## config.mk

```make
export PLATFORM = asap7
export DESIGN_NAME = video_timing_flat
export DESIGN_NICKNAME = d
export VERILOG_FILES = /design/src/rtl/video_timing_if.sv /design/src/rtl/video_timing.sv /design/src/flat_wrapper.sv
export SDC_FILE = /design/constraint.sdc
export NUM_CORES = 1
export LEC_CHECK = 0
export BUFFER_PORTS_ARGS = -buffer_cell BUFx2_ASAP7_75t_R
export CAP_MARGIN = 20
export CORE_UTILIZATION = 31
export CORNER = TC
export CTS_CLUSTER_SIZE = 8
export DETAILED_ROUTE_END_ITERATION = 10
export PLACE_DENSITY = 0.62
export SYNTH_ARGS = -nofsm -noshare
export SYNTH_HDL_FRONTEND = slang
export SYNTH_SLANG_ARGS = --single-unit
```

## constraint.sdc

```tcl
# times in ps, capacitances in fF
create_clock -name clk_pixel -period 430 [get_ports clk_pixel]
set_clock_uncertainty 15 [all_clocks]
set_input_delay 21.5 -clock clk_pixel [delete_from_list [all_inputs] [get_ports clk_pixel]]
set_output_delay 21.5 -clock clk_pixel [all_outputs]
set_load 5 [all_outputs]
```

## src/rtl/video_timing_if.sv

```systemverilog
`default_nettype none
// ============================================================================
// Module      : video_timing_if
// Description : Advance enable plus raster position, sync and pulse outputs
//               of the video timing generator.
// Revision    : 1.0 - initial release
// ============================================================================
interface video_timing_if;
    logic        en;
    logic [10:0] hcnt;
    logic [10:0] vcnt;
    logic        hsync;
    logic        vsync;
    logic        de;
    logic        line_start;
    logic        frame_start;
    logic [7:0]  frame_cnt;

    modport master (
        input  en,
        output hcnt,
        output vcnt,
        output hsync,
        output vsync,
        output de,
        output line_start,
        output frame_start,
        output frame_cnt
    );

    modport slave (
        output en,
        input  hcnt,
        input  vcnt,
        input  hsync,
        input  vsync,
        input  de,
        input  line_start,
        input  frame_start,
        input  frame_cnt
    );
endinterface
`default_nettype wire

```

## src/rtl/video_timing.sv

```systemverilog
`default_nettype none
// ============================================================================
// Module      : video_timing
// Description : Raster timing generator: pixel/line counters, sync, data
//               enable, line/frame start pulses and a frame counter.
// Revision    : 1.0 - initial release
// ============================================================================
module video_timing #(
    parameter int H_VISIBLE = 1024,
    parameter int H_FP      = 24,
    parameter int H_SYNC    = 136,
    parameter int H_BP      = 160,
    parameter int V_VISIBLE = 768,
    parameter int V_FP      = 3,
    parameter int V_SYNC    = 6,
    parameter int V_BP      = 29,
    parameter int HS_POL    = 0,
    parameter int VS_POL    = 0
) (
    input  logic             clk_pixel,
    input  logic             reset,
    video_timing_if.master   vt
);

    localparam int          c_H_TOTAL   = H_VISIBLE + H_FP + H_SYNC + H_BP;
    localparam int          c_V_TOTAL   = V_VISIBLE + V_FP + V_SYNC + V_BP;
    localparam logic [10:0] c_H_LAST    = 11'(c_H_TOTAL - 1);
    localparam logic [10:0] c_V_LAST    = 11'(c_V_TOTAL - 1);
    // Decode thresholds are 12 bits wide so a region ending at 2048 still fits.
    localparam logic [11:0] c_H_VIS     = 12'(H_VISIBLE);
    localparam logic [11:0] c_V_VIS     = 12'(V_VISIBLE);
    localparam logic [11:0] c_HS_START  = 12'(H_VISIBLE + H_FP);
    localparam logic [11:0] c_HS_END    = 12'(H_VISIBLE + H_FP + H_SYNC);
    localparam logic [11:0] c_VS_START  = 12'(V_VISIBLE + V_FP);
    localparam logic [11:0] c_VS_END    = 12'(V_VISIBLE + V_FP + V_SYNC);
    localparam logic        c_HS_ACTIVE = (HS_POL != 0);
    localparam logic        c_VS_ACTIVE = (VS_POL != 0);

    logic [10:0] r_hcnt;
    logic [10:0] r_vcnt;
    logic [7:0]  r_frame_cnt;
    logic        r_hsync;
    logic        r_vsync;
    logic        r_de;
    logic        r_line_start;
    logic        r_frame_start;

    logic [10:0] w_hcnt_nxt;
    logic [10:0] w_vcnt_nxt;
    logic [7:0]  w_frame_cnt_nxt;
    logic        w_hsync_nxt;
    logic        w_vsync_nxt;
    logic        w_de_nxt;
    logic        w_line_start_nxt;
    logic        w_frame_start_nxt;
    logic        w_h_wrap;
    logic        w_v_wrap;
    logic [11:0] w_h_ext;
    logic [11:0] w_v_ext;

    always_comb begin
        w_h_wrap        = (r_hcnt == c_H_LAST);
        w_v_wrap        = (r_vcnt == c_V_LAST);
        w_hcnt_nxt      = r_hcnt;
        w_vcnt_nxt      = r_vcnt;
        w_frame_cnt_nxt = r_frame_cnt;

        if (vt.en) begin
            if (w_h_wrap) begin
                w_hcnt_nxt = 11'd0;
                if (w_v_wrap) begin
                    w_vcnt_nxt      = 11'd0;
                    w_frame_cnt_nxt = r_frame_cnt + 8'd1;
                end else begin
                    w_vcnt_nxt = r_vcnt + 11'd1;
                end
            end else begin
                w_hcnt_nxt = r_hcnt + 11'd1;
            end
        end

        // Pulses are re-evaluated every cycle, so they can never stretch.
        w_line_start_nxt  = vt.en & w_h_wrap;
        w_frame_start_nxt = vt.en & w_h_wrap & w_v_wrap;

        // Decode from the next count so each output lines up with its position.
        w_h_ext     = {1'b0, w_hcnt_nxt};
        w_v_ext     = {1'b0, w_vcnt_nxt};
        w_de_nxt    = (w_h_ext < c_H_VIS) && (w_v_ext < c_V_VIS);
        w_hsync_nxt = ((w_h_ext >= c_HS_START) && (w_h_ext < c_HS_END)) ?
                      c_HS_ACTIVE : ~c_HS_ACTIVE;
        w_vsync_nxt = ((w_v_ext >= c_VS_START) && (w_v_ext < c_VS_END)) ?
                      c_VS_ACTIVE : ~c_VS_ACTIVE;
    end

    always_ff @(posedge clk_pixel) begin
        if (reset) begin
            r_hcnt        <= 11'd0;
            r_vcnt        <= 11'd0;
            r_frame_cnt   <= 8'd0;
            r_de          <= 1'b1;
            r_hsync       <= ~c_HS_ACTIVE;
            r_vsync       <= ~c_VS_ACTIVE;
            r_line_start  <= 1'b0;
            r_frame_start <= 1'b0;
        end else begin
            r_hcnt        <= w_hcnt_nxt;
            r_vcnt        <= w_vcnt_nxt;
            r_frame_cnt   <= w_frame_cnt_nxt;
            r_de          <= w_de_nxt;
            r_hsync       <= w_hsync_nxt;
            r_vsync       <= w_vsync_nxt;
            r_line_start  <= w_line_start_nxt;
            r_frame_start <= w_frame_start_nxt;
        end
    end

    assign vt.hcnt        = r_hcnt;
    assign vt.vcnt        = r_vcnt;
    assign vt.frame_cnt   = r_frame_cnt;
    assign vt.de          = r_de;
    assign vt.hsync       = r_hsync;
    assign vt.vsync       = r_vsync;
    assign vt.line_start  = r_line_start;
    assign vt.frame_start = r_frame_start;

endmodule
`default_nettype wire

```

## src/flat_wrapper.sv

```systemverilog
// flat-port wrapper written by rule: the top's interface ports become plain ports
module video_timing_flat 
#(
    parameter int H_VISIBLE = 1024,
    parameter int H_FP      = 24,
    parameter int H_SYNC    = 136,
    parameter int H_BP      = 160,
    parameter int V_VISIBLE = 768,
    parameter int V_FP      = 3,
    parameter int V_SYNC    = 6,
    parameter int V_BP      = 29,
    parameter int HS_POL    = 0,
    parameter int VS_POL    = 0
)
  (clk_pixel, reset, vt_en, vt_hcnt, vt_vcnt, vt_hsync, vt_vsync, vt_de, vt_line_start, vt_frame_start, vt_frame_cnt);
  video_timing_if vt_i ();
  input  logic clk_pixel;
  input  logic reset;
  input wire logic [$bits(vt_i.en)-1:0] vt_en;
  output wire logic [$bits(vt_i.hcnt)-1:0] vt_hcnt;
  output wire logic [$bits(vt_i.vcnt)-1:0] vt_vcnt;
  output wire logic [$bits(vt_i.hsync)-1:0] vt_hsync;
  output wire logic [$bits(vt_i.vsync)-1:0] vt_vsync;
  output wire logic [$bits(vt_i.de)-1:0] vt_de;
  output wire logic [$bits(vt_i.line_start)-1:0] vt_line_start;
  output wire logic [$bits(vt_i.frame_start)-1:0] vt_frame_start;
  output wire logic [$bits(vt_i.frame_cnt)-1:0] vt_frame_cnt;
  assign vt_i.en = vt_en;
  assign vt_hcnt = vt_i.hcnt;
  assign vt_vcnt = vt_i.vcnt;
  assign vt_hsync = vt_i.hsync;
  assign vt_vsync = vt_i.vsync;
  assign vt_de = vt_i.de;
  assign vt_line_start = vt_i.line_start;
  assign vt_frame_start = vt_i.frame_start;
  assign vt_frame_cnt = vt_i.frame_cnt;
  video_timing #(.H_VISIBLE(H_VISIBLE), .H_FP(H_FP), .H_SYNC(H_SYNC), .H_BP(H_BP), .V_VISIBLE(V_VISIBLE), .V_FP(V_FP), .V_SYNC(V_SYNC), .V_BP(V_BP), .HS_POL(HS_POL), .VS_POL(VS_POL)) u_core (.clk_pixel(clk_pixel), .reset(reset), .vt(vt_i));
endmodule
```

## Yosys cells after proc, flatten, opt, wreduce, memory -nomap -nowiden

Cells that the tools add are included.

| cells by class | value |
|---|---|
| add/subtract/negate cells | 3 |
| bitwise logic cells | 2 |
| reductions and logical operators | 4 |
| multiplexer cells | 7 |
| equal/unequal tests | 2 |
| magnitude comparators | 6 |

Operators by type and width:

| cell | number |
|---|---|
| $mux W11 | 5 |
| $add A11 B1 Y11 const B | 2 |
| $lt A11 B10 Y1 const B | 2 |
| $lt A11 B11 Y1 const B | 2 |
| $eq A11 B10 Y1 const B | 1 |
| $eq A11 B11 Y1 const B | 1 |
| $ge A11 B10 Y1 const B | 1 |
| $ge A11 B11 Y1 const B | 1 |
| $add A8 B1 Y8 const B | 1 |
| $logic_and A1 B1 Y1 | 3 |
| $reduce_and A3 Y1 | 1 |
| $and A1 B1 Y1 | 2 |
| $mux W1 | 2 |

| word-level totals | value |
|---|---|
| output and inout bits | 35 |
| input port bits | 3 |
| word-level logic and storage cells | 32 |
| bits in registers | 35 |

## Logic depth before layout (Yosys ltp)

| logic depth | value |
|---|---|
| depth in word-level cells | 7 |
| depth in mapped cells | 7 |
| depth with buffers taken out | 6 |

## Least setup slack after synthesis

OpenSTA, ideal clock, no wires.

| path | value |
|---|---|
| path type | register -> register |
| start point | register u_core.r_hcnt[2] (netlist: u_core.vt.hcnt[2]) |
| end point | register u_core.r_vsync (netlist: u_core.vt.vsync) |
| arrival | 314.5 ps |
| data required time | 409.5 ps |
| path buffers | 1 |
| stages on the path, launching flop included | 8 |
| library setup time | 5.5 ps |
| clock period less this slack | 335.0 ps |
| slack | 95.0 ps |
| path through | DFFHQNx1 INVx1 AND4x1 BUFx2 AND5x1 XNOR2x2 OR4x1 AO211x2 |

| on the way | value |
|---|---|
| longest elaborated chain between the ends | 6 |
| elaborated cells on any way between the ends | 7 |
| classes of those cells | order compare (2); eq/ne (1); mux (3); reduce/logical (1) |

RTL lines:

| element | line | RTL |
|---|---|---|
| start: declaration | video_timing.sv:39 | `logic [10:0] r_hcnt;` |
| start signal: assignment | video_timing.sv:107 | `r_hcnt <= w_hcnt_nxt;` |
| $eq A11 B11 Y1 (*) | video_timing.sv:62 | `w_h_wrap = (r_hcnt == c_H_LAST);` |
| $mux W11 (*) | video_timing.sv:69 | `if (w_h_wrap) begin` |
| $mux W11 (*) | video_timing.sv:68 | `if (vt.en) begin` |
| $ge A11 B10 Y1 / $lt A11 B10 Y1 (equally long branches) | video_timing.sv:92 | `w_vsync_nxt = ((w_v_ext >= c_VS_START) && (w_v_ext < c_VS_END)) ?` |
| $logic_and A1 B1 Y1 (*) | video_timing.sv:92 |  |
| $mux W1 (*) | video_timing.sv:92 |  |
| end signal: assignment | video_timing.sv:103 | `r_vsync <= ~c_VS_ACTIVE;` |
| end signal: assignment | video_timing.sv:112 | `r_vsync <= w_vsync_nxt;` |
| end: declaration | video_timing.sv:43 | `logic r_vsync;` |

Mark *: on every way between the ends. The rest lies on a longest branch, timed or not.
A chain may end at the register's enable or synchronous reset.

## Final worst setup path

| path | value |
|---|---|
| start point | register u_core.r_hcnt[4] (netlist: u_core.vt.hcnt[4]) |
| end point | register u_core.r_frame_cnt[6] (netlist: u_core.vt.frame_cnt[6]) |

| on the way | value |
|---|---|
| longest elaborated chain between the ends | 2 |

RTL lines:

| element | line | RTL |
|---|---|---|
| $eq A11 B11 Y1 | video_timing.sv:62 |  |
| $reduce_and A3 Y1 (no line) | - |  |
| end signal: assignment | video_timing.sv:109 | `r_frame_cnt <= w_frame_cnt_nxt;` |
| end: declaration | video_timing.sv:41 | `logic [7:0] r_frame_cnt;` |

Every way passes these cells.

==> results.tsv <==
stage	metric	value	unit
status	status	finished clean	
global_routing	grt_first_pass_wirelength	892	um
final_layout	final_util	0.379	
floorplan	ioPinCount	38	
timing	slew_headroom	0.397	
floorplan	die_h	11.4	um
worst_setup_path	crit_family	simple AND/OR/NAND/NOR gates	
hold_path	hold_path.class	input pin to flip-flop	
logic_synthesis	ys_seq_elements	35	
cts	htree_num_levels	2	
logic_synthesis	synth_most_common_cell	INVx1	
logic_synthesis	ys.flop_type	DFFHQNx1	
worst_setup_path	critPathBufInv	1	
final_layout	area_delta_synth_final	18.3	%
worst_setup_path	cp_common_cell	OR3x1	
global_routing	grt_max_degree	29	
worst_setup_path	crit_path_start_kind	flip-flop	
run	cap_violations	0	
logic_synthesis	synth_area_leader_cell	DFFHQNx1	
final_layout	layout-drive-gt1-share	0.386	
power	p_leak	0.0325	uW
route	drt_iter0_drc	25	
worst_setup_path	endpoint_kind	flip-flop	
worst_setup_path	path_cells	NOR3x1, AND4x1, NAND2x1, OR3x1, OR3x1, AOI21x1, BUFx2	
worst_setup_path	critPathArrivalTime	390	ps
power	power_density	4950	nW/um^2
floorplan	die_area	131	um^2
worst_setup_path	crit_fanout	12	
logic_synthesis	netlist_area	27.6	um^2
place	numPortBuffers	37	
logic_synthesis	synth_top_area_share	0.369	
route	viasPerCell	5.94	
place	place_congestion	0.533	
cts	cts_tree	built	
floorplan	rows	34	
floorplan	core_area	86.3	um^2
worst_setup_path	regToRegSetupSlack	66	ps
logic_synthesis	ys_async_sr_fraction	0	
cts	cts_made_buffers	5	
logic_synthesis	syn_inst	224	
worst_setup_path	slowest_delay	76	ps
route	routed_wl	537	um
logic_synthesis	avgSynthCellArea	0.123	um^2
timing	fin_setup_tns	0	ps
timing	slew_viol_final	0	
logic_synthesis	synth.distinct_cells	25	
cts	cts_setup_buffers	0	
timing	hold_viol_final	0	
global_routing	grt-ovfl-total	0	
cts	clk_root_buffer_cell	BUFx2	
timing	timing.fmax	2.75	GHz
route	vias	1972	
power	vdd_drop_max	0.00127	V
global_routing	grt_pass1_vias	1935	
timing	min_period	364	ps
floorplan	dieWidth	11.4	um
place	dp_hpwl	412	um
route	dr.pass1.iters	3	
final_layout	fillCellCount	447	
worst_setup_path	required	456	ps
worst_setup_path	cp_slowest_cell	DFFHQNx1	
logic_synthesis	synth_area_leaders	DFFHQNx1 (37%), XNOR2x2 (10%), AND2x2 (5.7%), AND3x1 (5.7%), INVx1 (5.7%)	
final_layout	antenna_cells	0	
timing	rsz0062_at_grt	false	
logic_synthesis	syn_nets	227	
floorplan	floorplan.initialDensity	0.320	
timing	final.period_utilization	0.846	
logic_synthesis	synth_commonest_cells	INVx1 (36), DFFHQNx1 (35), AND2x2 (18), AND3x1 (18), XNOR2x2 (18)	
cts	cts_sinks	35	
logic_synthesis	synth_warnings	1	
global_routing	grtUsageTotal	0.0517	
logic_synthesis	ys_seq_area_frac	0.369	
timing	setup_viol	0	
worst_setup_path	critPathKind	flip-flop to flip-flop	
cts	clkTransAtPathRegs	33	ps
route	drc_errors	0	
route	wire_per_inst	1.62	um
cts	clk_latency	52	ps
route	antenna_left	0	
final_layout	finalNetCount	267	
cts	cts_buffer_depth	2	
timing	worst_slew_pin_slew	193	ps
flip-flops by register name, indices dropped and copies added, names as in the netlist:
name                   flops
u_core.vt.hcnt            11
u_core.vt.de               1
u_core.vt.vcnt            11
u_core.vt.frame_start      1
u_core.vt.frame_cnt        8
u_core.vt.hsync            1
u_core.vt.line_start       1
u_core.vt.vsync            1
final cells by class:
type,count,area [um^2],area share
multi-input combinational,142,15.1,0.461
sequential,35,10.2,0.312
timing repair buffer,41,2.99,0.0914
tap,68,1.98,0.0607
inverter,39,1.75,0.0535
clock buffer,7,0.685,0.0210
path summary, 6_finish.rpt:
check,start,depth (start not counted),end
worst max-delay path,u_core.vt.hcnt[4],7,u_core.vt.frame_cnt[6]
worst min-delay path,reset,4,u_core.vt.vcnt[8]
worst max register to register,u_core.vt.hcnt[4],7,u_core.vt.frame_cnt[6]
worst min register to register,u_core.vt.frame_cnt[3],2,u_core.vt.frame_cnt[3]
per-layer routing:
layer | vias to the layer above | global-route usage | wire length [um]
M1 | 826 | - | -
M2 | 1033 | 0.118 | 228
M3 | 87 | 0.0996 | 252
M4 | 26 | 0.0216 | 40
M5 | 0 | 0.0121 | 14
M6 | 0 | 0 | 0
M7 | - | 0 | 0
cell families (layout without fill, tap and decap cells):
| logic type | Yosys count | after routing | share of synthesized area |
|---|---|---|---|
| flip-flops | 35 | 35 | 0.369 |
| XOR/XNOR | 19 | 19 | 0.111 |
| buffers and inverters | 47 | 87 | 0.0850 |
| AND/OR/NAND/NOR | 92 | 92 | 0.316 |
| AO/OA/AOI/OAI | 31 | 31 | 0.119 |
metrics by stage:
stage / total power [uW] / std cells / cell area (um^2) / hold slack (ps) / setup slack (ps)
6_report: 162 / 332 / 32.7 / 7.97 / 66.3
3_3_place_gp: 108 / 321 / 31.7 / 26.1 / 80.3
2_1_floorplan: 106 / 224 / 27.6 / 1.21 / 95.0
5_1_grt: 166 / 332 / 32.7 / 6.51 / 55.9
4_1_cts: 163 / 332 / 32.7 / 6.92 / 69.8
3_5_place_dp: 108 / 321 / 31.7 / 26.1 / 74.6
worst reg2reg max path: stages, from the launching register on:
cell,delay [ps]
DFFHQNx1,76
NOR3x1,20
AND4x1,70
NAND2x1,45
OR3x1,58
OR3x1,38
AOI21x1,12
BUFx2,18
power breakdown:
part / internal (uW) / switching, uW
sequential: 96.2 / 0.630
clock: 25.8 / 32.3
combinational: 2.84 / 3.99
timing repair:
item | CTS | global route
resized for setup | 0 | 0
hold buffers | 4 | 0
endpoints found under the hold margin | 6 | 0
cell usage in the layout, fill, tap and decap left out, drive strengths merged:
cell type,instances
NAND2,9
AO21,12
DFFHQN,35
NOR3,2
AO211,1
OR3,8
AND5,5
AO32,1
OR2,5
XNOR2,19
OR4,10
OR5,7
AND4,2
AOI21,3
INV,39
AND2,18
BUF,48
OAI21,5
AND3,18
OA21,6
OA211,3
NOR2,8
No activity file was read; power rests on OpenSTA's default activity.
